==> config.mk <==
export PLATFORM = asap7
export DESIGN_NAME = vga_timing_gen
export DESIGN_NICKNAME = d
export VERILOG_FILES = /design/src/rtl/vga_timing_gen.sv
export SDC_FILE = /design/constraint.sdc
export NUM_CORES = 1
export LEC_CHECK = 0
export BUFFER_PORTS_ARGS = -buffer_cell BUFx3_ASAP7_75t_R
export CAP_MARGIN = 10
export CORE_ASPECT_RATIO = 0.75
export CORE_MARGIN = 2
export CORE_UTILIZATION = 50
export CORNER = BC
export CTS_BUF_LIST = BUFx4_ASAP7_75t_R
export CTS_CLUSTER_DIAMETER = 15
export DETAILED_ROUTE_END_ITERATION = 7
export PLACE_DENSITY = 0.8
export SYNTH_ARGS = -nofsm -noshare
export SYNTH_HDL_FRONTEND = slang
export SYNTH_SLANG_ARGS = --single-unit
export TNS_END_PERCENT = 20
==> constraint.sdc <==
# times in ps, capacitances in fF
create_clock -name CLOCK_50 -period 490 [get_ports CLOCK_50]
set_input_delay 98 -clock CLOCK_50 [delete_from_list [all_inputs] [get_ports CLOCK_50]]
set_output_delay 98 -clock CLOCK_50 [all_outputs]
set_load 3 [all_outputs]
==> src/rtl/vga_timing_gen.sv <==
// VGA timing generator: pixel-clock divider, free-running H/V counters, sync/blank
// decode and a latency-matched output stage merging drawing-logic colour or test patterns.
module vga_timing_gen #(
    parameter int   H_VISIBLE = 640,
    parameter int   H_FRONT   = 16,
    parameter int   H_SYNC    = 96,
    parameter int   H_BACK    = 48,
    parameter int   V_VISIBLE = 480,
    parameter int   V_FRONT   = 10,
    parameter int   V_SYNC    = 2,
    parameter int   V_BACK    = 33,
    parameter logic HS_POL    = 1'b0,
    parameter logic VS_POL    = 1'b0,
    parameter int   CLK_DIV   = 2,
    parameter int   PIPE      = 2,
    parameter int   COORD_W   = 10,
    parameter int   COLOR_W   = 8
) (
    input  logic                   CLOCK_50,
    input  logic                   reset,
    input  logic [1:0]             mode,
    input  logic [3*COLOR_W-1:0]   rgb_in,
    output logic                   pix_ce,
    output logic [COORD_W-1:0]     x,
    output logic [COORD_W-1:0]     y,
    output logic                   coord_valid,
    output logic                   frame_start,
    output logic                   VGA_HS,
    output logic                   VGA_VS,
    output logic                   VGA_BLANK_N,
    output logic [COLOR_W-1:0]     VGA_R,
    output logic [COLOR_W-1:0]     VGA_G,
    output logic [COLOR_W-1:0]     VGA_B,
    output logic                   VGA_CLK,
    output logic                   VGA_SYNC_N
);
    localparam int H_TOTAL = H_VISIBLE + H_FRONT + H_SYNC + H_BACK;
    localparam int V_TOTAL = V_VISIBLE + V_FRONT + V_SYNC + V_BACK;
    localparam int DIV_W   = $clog2(CLK_DIV);
    localparam int BAR_PIX = (H_VISIBLE >= 8) ? H_VISIBLE / 8 : 1;

    localparam logic [DIV_W-1:0]   DIV_LAST = DIV_W'(CLK_DIV - 1);
    localparam logic [DIV_W-1:0]   DIV_HALF = DIV_W'(CLK_DIV / 2);
    localparam logic [COORD_W-1:0] H_LAST   = COORD_W'(H_TOTAL - 1);
    localparam logic [COORD_W-1:0] V_LAST   = COORD_W'(V_TOTAL - 1);
    localparam logic [COORD_W-1:0] H_VIS    = COORD_W'(H_VISIBLE);
    localparam logic [COORD_W-1:0] V_VIS    = COORD_W'(V_VISIBLE);
    localparam logic [COORD_W-1:0] HS_BEG   = COORD_W'(H_VISIBLE + H_FRONT);
    localparam logic [COORD_W-1:0] HS_END   = COORD_W'(H_VISIBLE + H_FRONT + H_SYNC);
    localparam logic [COORD_W-1:0] VS_BEG   = COORD_W'(V_VISIBLE + V_FRONT);
    localparam logic [COORD_W-1:0] VS_END   = COORD_W'(V_VISIBLE + V_FRONT + V_SYNC);
    localparam logic [COORD_W-1:0] BAR_W_C  = COORD_W'(BAR_PIX);

    typedef struct packed {
        logic       hs;
        logic       vs;
        logic       blank;
        logic [2:0] bar;
        logic       chk;
    } pix_t;

    localparam pix_t PIX_IDLE = '{hs: 1'b0, vs: 1'b0, blank: 1'b1, bar: 3'd0, chk: 1'b0};

    logic [DIV_W-1:0]   div_q, div_d;
    logic               vga_clk_q;
    logic [COORD_W-1:0] h_q, h_d, v_q, v_d;
    logic [COORD_W-1:0] x_q, y_q;
    logic               valid_q, fs_q, hs_act_q, vs_act_q;
    logic [1:0]         mode_q;
    logic [COORD_W-1:0] bar_idx;
    logic [2:0]         bar_k;
    pix_t               s0, tail;
    logic [3*COLOR_W-1:0] colour_d, rgb_q;
    logic               hs_q, vs_q, blank_n_q, hs_d, vs_d;

    assign pix_ce = (div_q == DIV_LAST);

    always_comb begin
        div_d = pix_ce ? '0 : div_q + DIV_W'(1);
    end

    always_comb begin
        h_d = h_q;
        v_d = v_q;
        if (pix_ce) begin
            if (h_q == H_LAST) begin
                h_d = '0;
                v_d = (v_q == V_LAST) ? '0 : v_q + COORD_W'(1);
            end else begin
                h_d = h_q + COORD_W'(1);
            end
        end
    end

    // Stage 0 captures the counter before it advances, so x/y lag h/v by one tick.
    always_ff @(posedge CLOCK_50) begin
        if (reset) begin
            div_q     <= '0;
            vga_clk_q <= 1'b0;
            h_q       <= '0;
            v_q       <= '0;
            x_q       <= '0;
            y_q       <= '0;
            valid_q   <= 1'b0;
            fs_q      <= 1'b0;
            hs_act_q  <= 1'b0;
            vs_act_q  <= 1'b0;
            mode_q    <= 2'd0;
        end else begin
            div_q     <= div_d;
            vga_clk_q <= (div_d >= DIV_HALF);
            h_q       <= h_d;
            v_q       <= v_d;
            if (pix_ce) begin
                x_q      <= h_q;
                y_q      <= v_q;
                valid_q  <= (h_q < H_VIS) && (v_q < V_VIS);
                fs_q     <= (h_q == '0) && (v_q == '0);
                hs_act_q <= (h_q >= HS_BEG) && (h_q < HS_END);
                vs_act_q <= (v_q >= VS_BEG) && (v_q < VS_END);
                if (fs_q) begin
                    mode_q <= mode;
                end
            end
        end
    end

    assign bar_idx = x_q / BAR_W_C;
    assign bar_k   = (bar_idx > COORD_W'(7)) ? 3'd7 : bar_idx[2:0];

    always_comb begin
        s0       = PIX_IDLE;
        s0.hs    = hs_act_q;
        s0.vs    = vs_act_q;
        s0.blank = ~valid_q;
        s0.bar   = bar_k;
        s0.chk   = x_q[5] ^ y_q[5];
    end

    generate
        if (PIPE == 0) begin : g_nopipe
            assign tail = s0;
        end else begin : g_pipe
            pix_t pipe_q [PIPE];
            pix_t pipe_d [PIPE];
            for (genvar gi = 0; gi < PIPE; gi++) begin : g_stage
                if (gi == 0) begin : g_head
                    assign pipe_d[gi] = pix_ce ? s0 : pipe_q[gi];
                end else begin : g_body
                    assign pipe_d[gi] = pix_ce ? pipe_q[gi-1] : pipe_q[gi];
                end
            end
            always_ff @(posedge CLOCK_50) begin
                if (reset) begin
                    for (int i = 0; i < PIPE; i++) begin
                        pipe_q[i] <= PIX_IDLE;
                    end
                end else begin
                    pipe_q <= pipe_d;
                end
            end
            assign tail = pipe_q[PIPE-1];
        end
    endgenerate

    always_comb begin
        colour_d = '0;
        if (!tail.blank) begin
            case (mode_q)
                2'd0:    colour_d = rgb_in;
                2'd1:    colour_d = {{COLOR_W{tail.bar[2]}}, {COLOR_W{tail.bar[1]}},
                                     {COLOR_W{tail.bar[0]}}};
                2'd2:    colour_d = {(3*COLOR_W){tail.chk}};
                default: colour_d = '1;
            endcase
        end
        hs_d = tail.hs ? HS_POL : ~HS_POL;
        vs_d = tail.vs ? VS_POL : ~VS_POL;
    end

    always_ff @(posedge CLOCK_50) begin
        if (reset) begin
            hs_q      <= ~HS_POL;
            vs_q      <= ~VS_POL;
            blank_n_q <= 1'b0;
            rgb_q     <= '0;
        end else if (pix_ce) begin
            hs_q      <= hs_d;
            vs_q      <= vs_d;
            blank_n_q <= ~tail.blank;
            rgb_q     <= colour_d;
        end
    end

    assign x           = x_q;
    assign y           = y_q;
    assign coord_valid = valid_q;
    assign frame_start = fs_q;
    assign VGA_HS      = hs_q;
    assign VGA_VS      = vs_q;
    assign VGA_BLANK_N = blank_n_q;
    assign VGA_R       = rgb_q[3*COLOR_W-1 -: COLOR_W];
    assign VGA_G       = rgb_q[2*COLOR_W-1 -: COLOR_W];
    assign VGA_B       = rgb_q[COLOR_W-1 -: COLOR_W];
    assign VGA_CLK     = vga_clk_q;
    assign VGA_SYNC_N  = 1'b0;
endmodule
# [After elaboration in Yosys (flattened, before gate mapping)]
# Index checks and enable logic that the tools add are counted.
[classes] add_sub_neg=3 div=1 n_lt_le_gt_ge=8 eq_ne=4 muxes=8 n_bitwise=3 reduce_logical=9
[op_table] operator="$pmux 24 s3" n=1
[op_table] operator="$mux 24" n=1
[op_table] operator="$add 10x1->10 const B" n=2
[op_table] operator="$eq 10x10->1 const B" n=2
[op_table] operator="$logic_not 10->1" n=2
[op_table] operator="$lt 10x10->1 const B" n=2
[op_table] operator="$lt 10x9->1 const B" n=2
[op_table] operator="$mux 10" n=2
[op_table] operator="$div 10x7->10 const B" n=1
[op_table] operator="$ge 10x10->1 const B" n=1
[op_table] operator="$ge 10x9->1 const B" n=1
[op_table] operator="$gt 10x3->1 const B" n=1
[op_table] operator="$logic_and 1x1->1" n=4
[op_table] operator="$reduce_and 2->1" n=2
[op_table] operator="$mux 1" n=3
[op_table] operator="$mux 3" n=1
[op_table] operator="$eq 2x1->1 const B" n=1
[op_table] operator="$eq 2x2->1 const B" n=1
[op_table] operator="$logic_not 2->1" n=1
[op_table] operator="$not 1->1" n=2
[op_table] operator="$add 1x1->1 const B" n=1
[op_table] operator="$ge 1x1->1 const B" n=1
[op_table] operator="$xor 1x1->1" n=1
[totals] reg_bits=89 input_bits=28 elab_cells=61

# [Logic depth before layout (Yosys ltp)]
# Gate-level depths: netlist (run 1).
[depth] ltp_word=3 mapped_depth=7 ltp_nobuf=5

# [Worst setup path after synthesis (run 1)]
# OpenSTA, ideal clock, no wires.
[synth_timing] path_type="reg-to-reg" startpoint="register h_q[2]" endpoint="register v_q[7]" setup_ps=15.2 arrival_ps=215.7 required_time_ps=474.8 path_slack_ps=259.1 stages_incl_launch_ff=7 cell_sequence="DFFHQNx1 OR5x2 OR5x1 BUFx6f OR5x1 NAND2x1 AND3x2"
[synth_between] elab_chain_len=2
[synth_rtl] element="from (decl)" line_no="66" rtl="logic [COORD_W-1:0] h_q, h_d, v_q, v_d;"
[synth_rtl] element="from (signal assigned)" line_no="100" rtl="h_q <= '0;"
[synth_rtl] element="from (signal assigned)" line_no="112" rtl="h_q <= h_d;"
[synth_rtl] element="$eq 10x10->1" line_no="86" rtl="if (h_q == H_LAST) begin"
[synth_rtl] element="$reduce_and 2->1 (no source line)"
[synth_rtl] element="to (signal assigned)" line_no="113" rtl="v_q <= v_d;"
[synth_rtl] element="to (decl)" line_no="66"
# Every way passes these cells.
# A chain may end at the register's enable or synchronous reset.

# [Final worst setup path (run 1)]
[layout_timing] startpoint="register div_q (netlist: pix_ce)" endpoint="output pix_ce"
[layout_lines] element="from (decl)" line_no="64" rtl="logic [DIV_W-1:0] div_q, div_d;"
[layout_lines] element="from (signal assigned)" line_no="110" rtl="div_q <= div_d;"
[layout_lines] element="to (decl)" line_no="23" rtl="output logic pix_ce,"
# No word-level cell between the ends.

==> results.yml, run 1 <==
cells_and_area:
  fin_cells: 559
  syn2layout_area_growth_pct: 13.6
  diodes: 0
  nets: 517
  layout-drive-gt1-share_pct: 32.5
critical_path:
  path_class: "register to output pin"
  critPathMaxFanout: 25
  end_kind: "output pin"
  regToRegSetupSlack_ps: 186
  path_cells: "INVx1 > BUFx3"
  critPathRequiredTime_ps: 392
  critPathArrivalTime_ps: 277
  cp-start-kind: "register"
  slowest_stage: "DFFHQNx1"
  cpPeakStageDelay_ps: 98
clocking:
  numCtsBuffers: 9
  cts_max_level: 3
  clock-sinks: 88
  path_clk_slew_ps: 18
  tritoncts: "built"
  post-cts-setup-buffer-count: 0
  root_buffer: "BUFx4"
  hold_buffers: 0
  cts.repair.resized: 0
  cts_buffer_depth: 2
  clock_latency_ps: 48
sta:
  relSlewSlack_pct: 51.5
  hold_viol: 0
  timing.fmax_ghz: 2.67
  fin_crit_sh_pct: 76.5
  maxSlewViolCount: 0
  min_period_ps: 375
  setup_violations: 0
  rsz0062_at_grt: "no"
  timing.setup.tns_ps: 0
  worst_pin_slew_ps: 155
  worst_hold_slack_ps: 42.6
  fin_ws_ps: 115
  clock_skew_ps: 3.01
logic_synthesis:
  synthesis.instances: 433
  synthArstFlopShare_pct: 0
  yosysSeqAreaShare_pct: 45.8
  synth-seq-cells: 88
  syn_nets: 461
  yosys.area_share.simple_pct: 18.6
  yosysUniqueCellTypes: 36
  syn_area_um2: 56.0
  synth_fa_ha_area_share_pct: 0.234
  synth-main-ff-cell: "DFFHQNx1"
  yosysWarnings: 1
  synth_comb_area_leader: "compound AO/OA/AOI/OAI gates"
  synth_compound_area_share_pct: 22.4
  avgSynthCellArea_um2: 0.129
  yosys.area_share.xor_xnor_pct: 2.68
placed_design:
  pre_cts_ws_ps: 164
  gp_congestion: 0.550
  dp.cells: 544
  hpwl_um: 822
  io_buffers: 78
die:
  io_pins: 80
  dieArea_um2: 214
  die_x_um: 16.2
  core_um2: 108
  start_util_pct: 51.8
  die_h_um: 13.2
  num_rows: 33
drt:
  drc: 0
  m3WireLength_um: 553
  first_iter_violations: 195
  drt_wl_total_um: 1120
  vias: 3937
  routedWlPerCell_um: 2.01
  m2_length_um: 410
  via_per_inst: 7.04
  route.m4.wl_um: 84
  ant_nets: 0
  firstDrtPassIters: 3
power_and_ir_drop:
  power.switching_mw: 0.133
  leakage_nw: 40.7
  p_int_mw: 0.371
  irDropWorstVdd_mv: 1.84
  p_clk_share_pct: 28.1
  power_frac_seq_pct: 57.9
  p_sw_share_pct: 26.4
  power_density_nw_per_um2: 7910
  combPwrFrac_pct: 14.0
global_routing:
  grt_max_degree: 46
  grt_overflow: 0
  grt_pass1_vias: 3711
  grt_pass1_wl_um: 1810
  grt_usage_pct: 6.46
status:
  status: "finished clean"
worst_hold_path:
  hp-class: "register to register"
flow_run:
  maxCapViolCount: 0
## synth_stat cells (all sizes together) (2+ instances only)
cell,count,share of area [%]
AND3,13,2.1
AOI21,4,0.83
DFFHQN,88,46
OR2,6,0.94
INV,71,5.5
OR5,5,1.1
NOR2,4,0.62
AND5,3,0.62
OAI21,9,1.9
XOR2,4,1.1
AND2,12,1.9
AND4,7,1.3
AO21,39,6.1
XNOR2,5,1.5
OA21,2,0.36
BUF,35,4.7
OR4,7,1.3
OR3,14,2.3
AO32,25,5.2
OA211,33,6.9
NAND2,40,6.2
## power by group through the flow
| stage | clock, mW | combinational [mW] | sequential [mW] |
|---|---|---|---|
| 3_5_place_dp | 0 | 0.0707 | 0.302 |
| 3_3_place_gp | 0 | 0.0698 | 0.302 |
| 5_1_grt | 0.151 | 0.0742 | 0.292 |
| 6_report | 0.142 | 0.0705 | 0.292 |
| 2_1_floorplan | 0 | 0.0571 | 0.298 |
| 4_1_cts | 0.143 | 0.0710 | 0.292 |
## logic make-up (layout without fill, tap and decap cells)
family	count (synthesis)	count (layout)
AO/OA/AOI/OAI	116	116
AND/OR/NAND/NOR	112	112
buffers and inverters	106	166
flip-flops	88	88
XOR/XNOR	9	9
adder cells (fa/ha/maj)	1	1
other	1	1
## cell type report
| cell class | count | area [um2] |
|---|---|---|
| tie cells | 1 | 0.0437 |
| flip-flops and latches | 88 | 25.7 |
| fillers | 597 | 44.6 |
| clock inverters | 5 | 0.306 |
| well taps | 66 | 1.92 |
| clock buffers | 10 | 1.02 |
| multi-input cells | 238 | 24.6 |
| repair buffers | 80 | 7.00 |
| inverters | 71 | 3.11 |
## routing by layer
layer  up-vias  part of all wire [%]  global-route usage [%]
M6           0                     0                       0
M4          83                   7.5                    2.43
M7           -                     0                       0
M1        1583                     -                       -
M2        2055                    36                    13.4
M5           2                   6.7                    2.90
M3         214                    49                    12.8
## layout by cell type, fill, tap and decap left out, types with 2 or more instances in the layout
cell and n:
BUFx3 80, NAND2x1 40, XOR2x2 4, AND5x1 3, OAI21x1 9, NOR2x1 4
OR4x1 6, INVx2 4, AND2x2 12, AO21x1 39, AND4x1 6, AND3x1 12
OR2x2 6, BUFx4 10, OA211x2 33, XNOR2x1 4, DFFHQNx1 88, OA21x2 2
INVx1 71, AO32x1 25, AOI21x1 4, OR3x1 12, OR5x1 4
## registers in the layout, indices dropped and copies added (netlist names), 2 cells and up
signal / cells
y: 10
v_q: 10
mode_q: 2
rgb_q: 24
g_pipe.pipe_q: 14
h_q: 10
x: 10
## critical path, delay by kind of cell (launching register included)
kind	cells	cell delay, ps
buffers and inverters	2	129
flip-flops	1	98
## metrics by stage
stage,power [mW],utilization [%],instance area [um2]
floorplan,0.355,-,56.0
global placement,0.372,57.6,62.3
detailed placement,0.373,57.6,62.3
CTS,0.505,58.8,63.7
global route,0.517,58.8,63.7
finish,0.504,58.8,63.7
## worst paths after layout
path,start,end,depth (start not counted)
max,pix_ce$_SDFF_PP0_,pix_ce,2
max reg2reg,pix_ce$_SDFF_PP0_,v_q[5]$_SDFFE_PP0P_,5
min reg2reg,g_pipe.pipe_q[8]$_SDFFE_PP0P_,g_pipe.pipe_q[8]$_SDFFE_PP0P_,1
min,g_pipe.pipe_q[8]$_SDFFE_PP0P_,g_pipe.pipe_q[8]$_SDFFE_PP0P_,1
(Power assumes the default switching activity.)
==> inputs of run 2 (changes only) <==
PLACE_DENSITY = 0.83   (was 0.8)
clock period = 340 ps   (was 490 ps; I/O delays follow)
==> results.yml, run 2 (synthesized netlist as in run 1, its figures left out) <==
cells_and_area:
  syn2layout_area_growth_pct: 14.0
  largest_reg_flops: 24
  layout-drive-gt1-share_pct: 32.7
  layout_commonest_cell: "DFFHQNx1"
  diodes: 0
  final_util_pct: 59.0
  nets: 518
  final_cell_mix: "DFFHQNx1, BUFx3, INVx1, NAND2x1, AO21x1"
  nFillCells: 573
  regMostFlops: "rgb_q"
  top_regs: "rgb_q: 24 flops, g_pipe.pipe_q: 14 flops"
clocking:
  cts_max_level: 3
  hold_buffers: 0
  cts_buffer_depth: 2
  clock-sinks: 88
  post-cts-setup-buffer-count: 0
  tritoncts: "built"
  clock_latency_ps: 49
  path_clk_slew_ps: 20
  root_buffer: "BUFx4"
  numCtsBuffers: 9
  cts.repair.resized: 0
global_routing:
  grt_max_degree: 58
  grt_pass1_vias: 3619
  grt_pass1_wl_um: 1760
  grt_usage_pct: 6.24
  grt_overflow: 0
die:
  start_util_pct: 51.8
  num_rows: 33
  die_h_um: 13.2
  die_x_um: 16.2
  dieArea_um2: 214
  io_pins: 80
  core_um2: 108
drt:
  via_per_inst: 7.19
  routedWlPerCell_um: 1.99
  vias: 4036
  drc: 0
  firstDrtPassIters: 4
  ant_nets: 0
  first_iter_violations: 123
  drt_wl_total_um: 1120
critical_path:
  critPathRequiredTime_ps: 272
  path_class: "register to output pin"
  critPathArrivalTime_ps: 187
  critPathMaxFanout: 57
  cp-start-kind: "register"
  end_kind: "output pin"
sta:
  timing.setup.tns_ps: 0
  timing.fmax_ghz: 3.93
  min_period_ps: 255
  maxSlewViolCount: 0
  setup_violations: 0
  fin_crit_sh_pct: 74.9
  worst_pin_slew_ps: 161
  hold_viol: 0
  relSlewSlack_pct: 49.8
  clock_skew_ps: 3.66
  rsz0062_at_grt: "no"
  fin_ws_ps: 85.2
placed_design:
  io_buffers: 78
  gp_congestion: 0.536
  pre_cts_ws_ps: 88.7
  hpwl_um: 834
power_and_ir_drop:
  irDropWorstVdd_mv: 2.95
  power_density_nw_per_um2: 11500
  leakage_nw: 40.8
  p_total_mw: 0.737
status:
  status: "finished clean"
flow_run:
  maxCapViolCount: 0
worst_hold_path:
  hp-class: "primary input to register"
==> run 2: cell type report <==
type / instances / area (um2) / area share, %
Sequential cell: 88 / 25.7 / 40.2
Clock buffer: 10 / 1.02 / 1.60
Timing Repair Buffer: 81 / 7.09 / 11.1
Multi-Input combinational cell: 238 / 24.6 / 38.5
Tap cell: 66 / 1.92 / 3.01
Tie cell: 1 / 0.0437 / 0.0685
Clock inverter: 6 / 0.437 / 0.685
Inverter: 71 / 3.11 / 4.86
==> run 2: power by group <==
part	internal [mW]	switching, mW	total [mW]	leakage [nW]
clock network	0.0792	0.136	0.215	1.05
logic	0.0536	0.0502	0.104	25.5
registers	0.405	0.0126	0.418	14.3
total	0.538	0.199	0.737	40.8
==> run 2: path summary, 6_finish.rpt <==
path                            startpoint                            end  slack [ps]  cells after the start
max                      pix_ce$_SDFF_PP0_                         pix_ce          85                      3
min                                mode[0]         mode_q[0]$_SDFFE_PP0P_          38                      2
max reg2reg              pix_ce$_SDFF_PP0_       frame_start$_SDFFE_PP0P_          85                      4
min reg2reg  g_pipe.pipe_q[9]$_SDFFE_PP0P_  g_pipe.pipe_q[9]$_SDFFE_PP0P_          42                      1
==> run 2: critical path, stage by stage (launching register included) <==
cell	delay (ps)
DFFHQNx1	41
BUFx3	42
INVx1	24
BUFx3	22
==> run 2: metrics by stage <==
| stage | std cells | hold WS, ps | area (um2) |
|---|---|---|---|
| detailed placement | 545 | 41.1 | 62.4 |
| global placement | 545 | 41.7 | 62.4 |
| global route | 561 | 35.4 | 63.9 |
| CTS | 561 | 36.4 | 63.9 |
| floorplan | 433 | 39.6 | 56.0 |
| finish | 561 | 37.8 | 63.9 |
==> run 2: per-layer routing <==
metal	track usage, %	vias up	wire [um]	part of all wire (%)
M1	-	1589	-	-
M2	12.8	2125	414	37
M3	12.6	238	551	49
M4	2.47	84	81	7.3
M5	2.54	0	69	6.2
M6	0	0	0	0
M7	0	-	0	0
==> inputs of run 3 (changes only) <==
PLACE_DENSITY = 0.8   (was 0.83)
clock period = 240 ps   (was 340 ps; I/O delays follow)
==> results.yml, run 3 (synthesized netlist as in run 1, its figures left out) <==
status:
  status: "finished clean"
drt:
  routedWlPerCell_um: 1.97
  firstDrtPassIters: 4
  drc: 0
  route.m4.wl_um: 91
  top_layer: "M5"
  m2_length_um: 404
  m3WireLength_um: 572
  drt_wl_total_um: 1130
  ant_nets: 0
  first_iter_violations: 125
  vias: 4027
  via_per_inst: 7.02
cells_and_area:
  regMostFlops: "rgb_q"
  syn2layout_area_growth_pct: 16.2
  final_util_pct: 60.1
  largest_reg_flops: 24
  diodes: 0
  top_regs: "rgb_q: 24 flops, g_pipe.pipe_q: 14 flops"
  final_cell_mix: "BUFx3, DFFHQNx1, INVx1, NAND2x1, AO21x1"
  layout_commonest_cell: "BUFx3"
  nets: 531
  layout-drive-gt1-share_pct: 34.6
  fin_cells: 574
clocking:
  numCtsBuffers: 9
  hold_buffers: 0
  cts_buffer_depth: 2
  clock_latency_ps: 49
  post-cts-setup-buffer-count: 0
  cts_max_level: 3
  root_buffer: "BUFx4"
  path_clk_slew_ps: 19
  tritoncts: "built"
  clock-sinks: 88
power_and_ir_drop:
  leakage_nw: 42.7
  power_density_nw_per_um2: 16000
  irDropWorstVdd_mv: 4.61
  p_total_mw: 1.04
flow_run:
  maxCapViolCount: 0
sta:
  timing.fmax_ghz: 4.39
  maxSlewViolCount: 0
  worst_pin_slew_ps: 81.3
  hold_viol: 0
  setup_violations: 0
  timing.setup.tns_ps: 0
  min_period_ps: 228
  clock_skew_ps: 4.03
  worst_hold_slack_ps: 16.7
  fin_crit_sh_pct: 95.0
  relSlewSlack_pct: 74.6
  rsz0062_at_grt: "no"
global_routing:
  grt_pass1_wl_um: 1810
  grt_max_degree: 58
  grt_usage_pct: 6.40
  grt_overflow: 0
  grt_pass1_vias: 3759
critical_path:
  r2r_start: "h_q[2]$_SDFFE_PP0P_"
  end_kind: "register"
  timing.rr.end: "v_q[3]$_SDFFE_PP0P_"
  path_class: "register to register"
  regToRegSetupSlack_ps: 12
  path_cells: "OR5x2 > OR5x1 > BUFx3 > OR4x1 > XNOR2x1 > AND2x2"
  critPathMaxFanout: 7
  crit_cells: 6
  crit_buf_inv: 1
  reg2reg_depth: 6
  path_delay_family: "simple AND/OR/NAND/NOR gates"
  slowest_stage: "OR5x1"
  critPathRequiredTime_ps: 280
  cp-start-kind: "register"
  cpPeakStageDelay_ps: 50
  critPathArrivalTime_ps: 268
  critical_path.startpoint: "h_q[2]$_SDFFE_PP0P_"
  crit_path_end: "v_q[3]$_SDFFE_PP0P_"
die:
  io_pins: 80
  die_h_um: 13.2
  num_rows: 33
  die_x_um: 16.2
  dieArea_um2: 214
  core_um2: 108
  start_util_pct: 51.8
placed_design:
  io_buffers: 78
  hpwl_um: 850
  gp_congestion: 0.552
  dp.cells: 558
worst_hold_path:
  hp-class: "primary input to register"
-- run 3: cell types whose count changed in the layout (fill, tap and decap cells not counted) --
cell    before  now
INVx3        4    0
INVx4        1    3
INVx2        1    4
BUFx6f       0    1
BUFx3       81   93
INVx1       71   70
-- run 3: per-layer routing --
| metal | global-route usage, % | vias to the layer above |
|---|---|---|
| M7 | 0 | - |
| M6 | 0 | 0 |
| M5 | 2.45 | 0 |
| M4 | 2.25 | 83 |
| M3 | 13.1 | 249 |
| M2 | 13.2 | 2079 |
| M1 | - | 1616 |
-- run 3: repair_timing --
item                                    in CTS  in global routing
pin swaps                                    0                  0
endpoints found under the setup margin       2                  2
gates resized for setup                      4                  1
-- run 3: how the worst min path moves through the flow --
| stage | cells past startpoint | to | start | slack, ps |
|---|---|---|---|---|
| floorplan | 1 | g_pipe.pipe_q[8]$_SDFFE_PP0P_ | g_pipe.pipe_q[8]$_SDFFE_PP0P_ | 40 |
| global placement | 1 | g_pipe.pipe_q[8]$_SDFFE_PP0P_ | g_pipe.pipe_q[8]$_SDFFE_PP0P_ | 42 |
| detailed placement | 1 | g_pipe.pipe_q[8]$_SDFFE_PP0P_ | g_pipe.pipe_q[8]$_SDFFE_PP0P_ | 41 |
| CTS | 2 | v_q[0]$_SDFFE_PP0P_ | reset | 15 |
| global route | 2 | v_q[0]$_SDFFE_PP0P_ | reset | 14 |
| finish | 2 | v_q[0]$_SDFFE_PP0P_ | reset | 17 |
-- run 3: per-stage QoR --
step | instance area, um2 | worst slack, ps
2_1_floorplan | 56.0 | 9.12
3_3_place_gp | 63.6 | 13.3
3_5_place_dp | 63.6 | 11.1
4_1_cts | 65.1 | 2.72
5_1_grt | 65.1 | 6.07
6_report | 65.1 | 12.1
-- run 3: cell type report --
class / instances / area, um2
Tie cell: 1 / 0.0437
Multi-Input combinational cell: 238 / 24.6
Clock buffer: 10 / 1.02
Fill cell: 554 / 43.2
Tap cell: 66 / 1.92
Timing Repair Buffer: 94 / 8.28
Clock inverter: 6 / 0.437
Sequential cell: 88 / 25.7
Inverter: 71 / 3.12
-- run 3: report_power, final --
group	switching, mW	internal, mW
clock network	0.191	0.111
logic	0.0740	0.0775
registers	0.0157	0.574
